--- src/rtl/prog_counter_pkg.sv ---
// Shared types for the programmable up/down counter.
package prog_counter_pkg;

    typedef enum logic {
        CM_WRAP = 1'b0,
        CM_SAT  = 1'b1
    } cnt_mode_e;

endpackage

--- src/rtl/prog_prescaler.sv ---
// Tick generator: one tick every (prescale+1) enabled cycles; tick is combinational from ps_cnt.
// clr restarts the phase; ps_cnt holds while enable is low.
module prog_prescaler #(
    parameter int PS_W = 8
) (
    input  logic            clk,
    input  logic            rst_n,
    input  logic            clr,
    input  logic            enable,
    input  logic [PS_W-1:0] prescale,
    output logic            tick
);

    logic [PS_W-1:0] ps_cnt;

    assign tick = enable && (ps_cnt == prescale);

    // A prescale lowered below ps_cnt simply lets ps_cnt run round to the next match.
    always_ff @(posedge clk or negedge rst_n) begin
        if (!rst_n) begin
            ps_cnt <= '0;
        end else if (clr) begin
            ps_cnt <= '0;
        end else if (enable) begin
            if (ps_cnt == prescale) begin
                ps_cnt <= '0;
            end else begin
                ps_cnt <= ps_cnt + 1'b1;
            end
        end
    end

endmodule

--- src/rtl/prog_counter.sv ---
// Up/down modulo counter with prescaler, sync clear/load and wrap/saturate on the terminal value.
// count/overflow/underflow update on the ticking edge (1 cycle); tc is combinational; no backpressure.
module prog_counter
    import prog_counter_pkg::*;
#(
    parameter int WIDTH   = 8,
    parameter int MAX_VAL = 2**WIDTH-1,
    parameter int PS_W    = 8
) (
    input  logic             clk,
    input  logic             rst_n,
    input  logic             clear,
    input  logic             enable,
    input  logic             up_dn,
    input  cnt_mode_e        mode,
    input  logic             load,
    input  logic [WIDTH-1:0] load_val,
    input  logic [PS_W-1:0]  prescale,
    output logic [WIDTH-1:0] count,
    output logic             tc,
    output logic             overflow,
    output logic             underflow
);

    localparam logic [WIDTH-1:0] MAX_C = WIDTH'(MAX_VAL);

    logic             tick;
    logic [WIDTH-1:0] load_clamped;
    logic [WIDTH-1:0] count_nxt;
    logic             overflow_nxt;
    logic             underflow_nxt;

    prog_prescaler #(
        .PS_W (PS_W)
    ) u_prescaler (
        .clk      (clk),
        .rst_n    (rst_n),
        .clr      (clear | load),
        .enable   (enable),
        .prescale (prescale),
        .tick     (tick)
    );

    assign load_clamped = (load_val > MAX_C) ? MAX_C : load_val;
    assign tc           = up_dn ? (count == MAX_C) : (count == '0);

    always_comb begin
        count_nxt     = count;
        overflow_nxt  = 1'b0;
        underflow_nxt = 1'b0;
        if (clear) begin
            count_nxt = '0;
        end else if (load) begin
            count_nxt = load_clamped;
        end else if (tick) begin
            if (up_dn) begin
                if (count == MAX_C) begin
                    overflow_nxt = 1'b1;
                    if (mode == CM_WRAP) count_nxt = '0;
                end else begin
                    count_nxt = count + 1'b1;
                end
            end else begin
                if (count == '0) begin
                    underflow_nxt = 1'b1;
                    if (mode == CM_WRAP) count_nxt = MAX_C;
                end else begin
                    count_nxt = count - 1'b1;
                end
            end
        end
    end

    always_ff @(posedge clk or negedge rst_n) begin
        if (!rst_n) begin
            count     <= '0;
            overflow  <= 1'b0;
            underflow <= 1'b0;
        end else begin
            count     <= count_nxt;
            overflow  <= overflow_nxt;
            underflow <= underflow_nxt;
        end
    end

endmodule

--- config.mk ---
export PLATFORM = asap7
export DESIGN_NAME = prog_counter
export DESIGN_NICKNAME = d
export VERILOG_FILES = /design/src/rtl/prog_counter_pkg.sv /design/src/rtl/prog_prescaler.sv /design/src/rtl/prog_counter.sv
export SDC_FILE = /design/constraint.sdc
export NUM_CORES = 1
export LEC_CHECK = 0
export BUFFER_PORTS_ARGS = -buffer_cell BUFx4_ASAP7_75t_R
export CORE_UTILIZATION = 40
export CORNER = WC
export DETAILED_ROUTE_END_ITERATION = 8
export GPL_ROUTABILITY_DRIVEN = 1
export GPL_TIMING_DRIVEN = 1
export MAX_ROUTING_LAYER = M5
export PLACE_DENSITY = 0.72
export SYNTH_ARGS = -nofsm -noshare
export SYNTH_HDL_FRONTEND = slang
export SYNTH_SLANG_ARGS = --single-unit
export TNS_END_PERCENT = 20
--- constraint.sdc ---
# times in ps, capacitances in fF
create_clock -name clk -period 390 [get_ports clk]
set_input_delay 0 -clock clk [delete_from_list [all_inputs] [get_ports clk]]
set_output_delay 0 -clock clk [all_outputs]
set_load 2 [all_outputs]
==> results of run 1 <==
## final cells by class
type	instances	area share, %
flip-flops and latches	18	23.12
repair buffers	80	23.91
clock buffers	3	0.7411
inverters	14	2.174
multi-input cells	105	42.24
well taps	52	5.138
tie cells	18	2.668
## power groups by stage
stage	Combinational, W	Clock (W)	Sequential, W
after CTS	0.0000434	0.0000191	0.0000306
after global placement	0.0000400	0	0.0000315
after global routing	0.0000455	0.0000202	0.0000307
after detailed placement	0.0000401	0	0.0000315
after floorplan	0.0000237	0	0.0000326
final	0.0000436	0.0000189	0.0000306
## final timing paths
check | from | endpoint | slack [ps] | cells after the start
setup / recovery | count[2]$_DFFE_PN0P_ | tc | -29 | 6
hold / removal | clear | count[6]$_DFFE_PN0P_ | 6 | 4
setup reg to reg | count[1]$_DFFE_PN0P_ | count[6]$_DFFE_PN0P_ | -9 | 6
hold reg to reg | u_prescaler.ps_cnt[3]$_DFFE_PN0P_ | u_prescaler.ps_cnt[3]$_DFFE_PN0P_ | 115 | 2
max in group asynchronous | rst_n | u_prescaler.ps_cnt[2]$_DFFE_PN0P_ | 332 | 4
min in group asynchronous | rst_n | count[3]$_DFFE_PN0P_ | 21 | 4
## synth_stat cells, types with 4 or more instances
cell type,number
NAND2x1,6
XOR2x2,6
DFFASRHQNx1,18
AO21x1,5
OAI22x1,5
NOR2x1,5
INVx1,13
AOI22x1,6
AND3x1,14
OAI21x1,4
OR3x1,11
XNOR2x2,4
AND2x2,5
## metrics by stage
| step | area, um2 | hold slack [ps] |
|---|---|---|
| CTS | 29.36 | 5.010 |
| detailed placement | 27.34 | 17.75 |
| floorplan | 20.95 | -28.25 |
| global route | 29.51 | 4.548 |
| finish | 29.51 | 5.949 |
| global placement | 27.34 | 17.96 |
## state kept, by name (all words and copies together) (netlist names)
register,flops
count,8
overflow,1
underflow,1
u_prescaler.ps_cnt,8
## repair_timing
item                       in CTS  in global routing
hold buffers                   15                  0
pin swaps                       8                  5
hold endpoints to repair       25                  0
setup buffers                   5                  1
gates resized for setup         9                  0
setup endpoints to repair      16                 11
## worst register-to-register path, stage delays in order, from the launching register on
cell and delay, ps:
DFFASRHQNx1 115, OR4x2 89, NOR3x2 26, AOI22x1 48
BUFx6f 46, AND3x1 26, OAI22x1 20
## metal layers
metal | global-route usage, % | wire length [um]
M7 | - | 0
M6 | - | 0
M3 | 15.52 | 227
M4 | 2.004 | 45
M2 | 16.03 | 166
M5 | 1.826 | 11
## cell families (layout without fill, tap and decap cells)
group                     count (synthesis)  in the layout  share of synthesized area (%)
AOI/OAI and AO/OA                        30             30                          19.19
buffers and inverters                    18             97                          5.556
DFF                                      18             18                          33.77
other                                     1             18                         0.2165
xor gates and xnor gates                 10             10                          7.937
and+or+nand+nor                          65             65                          33.33
==> flow_summary.yaml, run 1 <==
clocking:
  numClockSinks: 18
  clockBufferDepth: 2
  clk_pin_slew_worst_paths_ps: 47
  cts_root_buf: "BUFx2"
  h-tree-depth: 1
  clk_latency_ps: 66
  cts_tree: "built"
  numCtsBuffers: 3
die:
  die_area_um2: 82.94
  initial_core_util_pct: 40.69
  io_pins: 34
  coreArea_um2: 49.66
  num_rows: 26
  die_h_um: 9.107
  die_width_um: 9.107
cells_and_area:
  multi_input_area_um2: 12.47
  synthToLayoutAreaGrowth_pct: 46.03
  layout_commonest_cell: "BUFx2"
  diodes: 0
  nets: 263
  final_cell_mix: "BUFx2 (43), BUFx4 (32), DFFASRHQNx1 (18), TIEHIx1 (18)"
  fin_cells: 290
  final_util_pct: 59.42
  fillers: 278
  drive_gt1_share_pct: 51.26
  seq_area_um2: 6.823
sta:
  maxClockFrequency_ghz: 2.384
  final.setup.tns_ps: -71.33
  fin_ws_ps: -29.44
  post-route-min-period_ps: 419.4
  hold_viol: 0
  maxSlewHeadroom_pct: 59.90
  fin_skew_ps: 5.929
  tightest_slew_ps: 128.3
  setup-violations-final: 8
  slew_viol_final: 0
  rsz0062_at_grt: "yes"
  period_share_pct: 107.5
pwr:
  p_leak_nw: 337.2
  sequentialPowerShare_pct: 32.9
  power_frac_clock_pct: 20.3
  internal_power_w: 0.00005851
  total_power_w: 0.00009309
  max-vdd-ir-drop_mv: 1.023
  p_switching_w: 0.00003424
  p_comb_share_pct: 46.8
  p_per_area_nw_per_um2: 3154
  sw_frac_of_total_pct: 36.79
setup_path:
  cpPeakStageDelay_ps: 108
  critPathKind: "reg -> out"
  crit_path_top_delay_cell: "DFFASRHQNx1"
  cp.arrival_ps: 419
  path_delay_family: "simple AND/OR/NAND/NOR gates"
  cp-end-kind: "primary output"
  cp_num_buf_inv: 2
  cp-start-kind: "register"
  path_cells: "AND4x1, AND4x2, BUFx3, AND3x1, AO21x1, BUFx6f"
  critPathMaxFanout: 4
  cp.required_ps: 390
synthesis:
  synth_area_um2: 20.21
  yosys.area.top_type_share_pct: 33.77
  synth_cell_type_count: 38
  synth-seq-cells: 18
  ys_seq_area_share_pct: 33.77
  async_reset_ff_share_pct: 100.0
  syn-instance-count: 142
  yosysWarningCount: 1
  synth_area_leaders: "DFFASRHQNx1 (34%), AND3x1 (6.1%), OR3x1 (4.8%), XOR2x2 (4.8%), AOI22x1 (4.3%)"
  syn_avg_cell_area_um2: 0.1423
  synth-main-ff-cell: "DFFASRHQNx1"
  synth_largest_area_cell: "DFFASRHQNx1"
grt:
  overflow: 0
  grt_pass1_wl_um: 757
  grt_pass1_vias: 1756
  grt_usage_pct: 9.521
  grt_max_degree: 19
run_status:
  violations: "negative setup slack"
  status: "finished with violations"
drt:
  drt_iter0_drc: 12
  wl_um: 451
  vias: 1726
  dr.pass1.iters: 4
  wl_per_cell_um: 1.555
  viasPerCell: 5.952
  antenna_left: 0
  drc: 0
run:
  drv_cap: 0
placed_design:
  post-place-ws_ps: -21.57
  hpwl_um: 356.9
  io_buffers: 33
  dp_cells: 266
  gp_congestion: 0.6384
hold_path:
  min_path_type: "in -> reg"
No activity file was read; power rests on OpenSTA's default activity.
==> run 2: changes to the inputs <==
==> constraint.sdc (replaced) <==
# times in ps, capacitances in fF
create_clock -name clk -period 390 [get_ports clk]
set_input_delay 0 -clock clk [delete_from_list [all_inputs] [get_ports clk]]
set_output_delay 0 -clock clk [all_outputs]
set_load 1 [all_outputs]
==> flow_summary.yaml, run 2 (same netlist as run 1, synthesis figures left out) <==
run_status:
  status: "finished with violations"
  violations: "negative setup slack"
cells_and_area:
  fin_cells: 290
  synthToLayoutAreaGrowth_pct: 45.89
  top_regs: "count (8), u_prescaler.ps_cnt (8)"
  drive_gt1_share_pct: 51.26
  diodes: 0
  layout_commonest_cell: "BUFx2"
  final_cell_mix: "BUFx2 (43), BUFx4 (32), DFFASRHQNx1 (18), TIEHIx1 (18)"
  fillers: 279
  nets: 263
die:
  num_rows: 26
  coreArea_um2: 49.66
  io_pins: 34
  die_h_um: 9.107
  die_width_um: 9.107
  initial_core_util_pct: 40.69
  die_area_um2: 82.94
sta:
  holdWs_ps: 5.902
  tightest_slew_ps: 128.3
  setup-violations-final: 8
  fin_ws_ps: -27.96
  fin_skew_ps: 5.959
  maxSlewHeadroom_pct: 59.90
  period_share_pct: 107.2
  maxClockFrequency_ghz: 2.393
  final.setup.tns_ps: -69.99
  post-route-min-period_ps: 418.0
  rsz0062_at_grt: "yes"
  slew_viol_final: 0
  hold_viol: 0
setup_path:
  crit_path_top_delay_cell: "DFFASRHQNx1"
  crit_cells: 6
  path_delay_family: "simple AND/OR/NAND/NOR gates"
  cp-end-kind: "primary output"
  cp-start-kind: "register"
  critPathKind: "reg -> out"
  critPathMaxFanout: 4
  cp_num_buf_inv: 2
  cp.required_ps: 390
  path_cells: "AND4x1, AND4x2, BUFx3, AND3x1, AO21x1, BUFx4f"
  cp.arrival_ps: 418
  r2r_cells: 6
  cpPeakStageDelay_ps: 108
clocking:
  cts_tree: "built"
  clockBufferDepth: 2
  cts_root_buf: "BUFx2"
  clk_latency_ps: 66
  clk_pin_slew_worst_paths_ps: 47
  numCtsBuffers: 3
  numClockSinks: 18
  h-tree-depth: 1
grt:
  overflow: 0
  grt_max_degree: 19
  grt_pass1_vias: 1756
  grt_pass1_wl_um: 757
  grt_usage_pct: 9.521
drt:
  dr_wl_m3_um: 227
  wl_per_cell_um: 1.555
  antenna_left: 0
  dr.pass1.iters: 4
  drc: 0
  drt_iter0_drc: 12
  top_layer_used: "M5"
  wl_um: 451
  wl_m2_um: 166
  wl_m4_um: 45
  viasPerCell: 5.952
  vias: 1726
placed_design:
  dp_cells: 266
  gp_congestion: 0.6384
  io_buffers: 33
  hpwl_um: 356.9
pwr:
  max-vdd-ir-drop_mv: 1.020
  p_per_area_nw_per_um2: 3124
  p_leak_nw: 335.4
hold_path:
  min_delay_path_depth: 4
  min_path_type: "in -> reg"
run:
  drv_cap: 0
run 2: cell type report:
class                      count  area, um2  share of cell area (%)
multi-input combinational    105      12.47                   42.28
timing repair buffer          80      7.028                   23.84
sequential                    18      6.823                   23.15
tap                           52      1.516                   5.143
tie                           18     0.7873                   2.671
inverter                      14     0.6415                   2.176
clock buffer                   3     0.2187                  0.7418
run 2: where the power goes:
| part | switching, W | total (W) | internal [W] |
|---|---|---|---|
| Sequential | 0.00000188 | 0.0000306 | 0.0000287 |
| Combinational | 0.0000189 | 0.0000426 | 0.0000234 |
| Clock | 0.0000127 | 0.0000189 | 0.00000624 |
run 2: routing by layer:
layer / GRT usage, % / vias up
M1: - / 690
M2: 16.03 / 912
M3: 15.52 / 103
M4: 2.004 / 21
M5: 1.826 / 0
M6: - / 0
M7: - / -
run 2: worst min-delay path, delay by kind of cell:
family / cells / cell delay [ps]
AND/OR/NAND/NOR: 1 / 30
AO/OA/AOI/OAI: 1 / 13
buffers and inverters: 2 / 59
run 2: final timing paths:
| check | from | to | slack [ps] |
|---|---|---|---|
| setup / recovery | count[2]$_DFFE_PN0P_ | tc | -28 |
| hold / removal | clear | count[6]$_DFFE_PN0P_ | 6 |
| max in group asynchronous | rst_n | u_prescaler.ps_cnt[2]$_DFFE_PN0P_ | 332 |
| setup reg to reg | count[1]$_DFFE_PN0P_ | count[6]$_DFFE_PN0P_ | -9 |
| hold reg to reg | u_prescaler.ps_cnt[3]$_DFFE_PN0P_ | u_prescaler.ps_cnt[3]$_DFFE_PN0P_ | 115 |
| min in group asynchronous | rst_n | count[3]$_DFFE_PN0P_ | 21 |
run 2: repair_timing:
| item | CTS | global route |
|---|---|---|
| resized for setup | 8 | 0 |
| hold endpoints to repair | 25 | 0 |
| setup buffers | 5 | 1 |
| pin swaps | 8 | 5 |
| endpoints found under the setup margin | 16 | 11 |
| hold buffers | 15 | 0 |
run 2: through the flow:
step	area [um2]	total power, W	setup WS, ps	util (%)
after floorplan	20.95	0.00005552	-29.97	-
after global placement	27.34	0.00007063	-19.20	55.05
after detailed placement	27.34	0.00007075	-21.57	55.05
after CTS	29.34	0.00009206	-24.89	59.07
after global routing	29.48	0.00009549	-40.26	59.37
final	29.48	0.00009210	-27.96	59.37
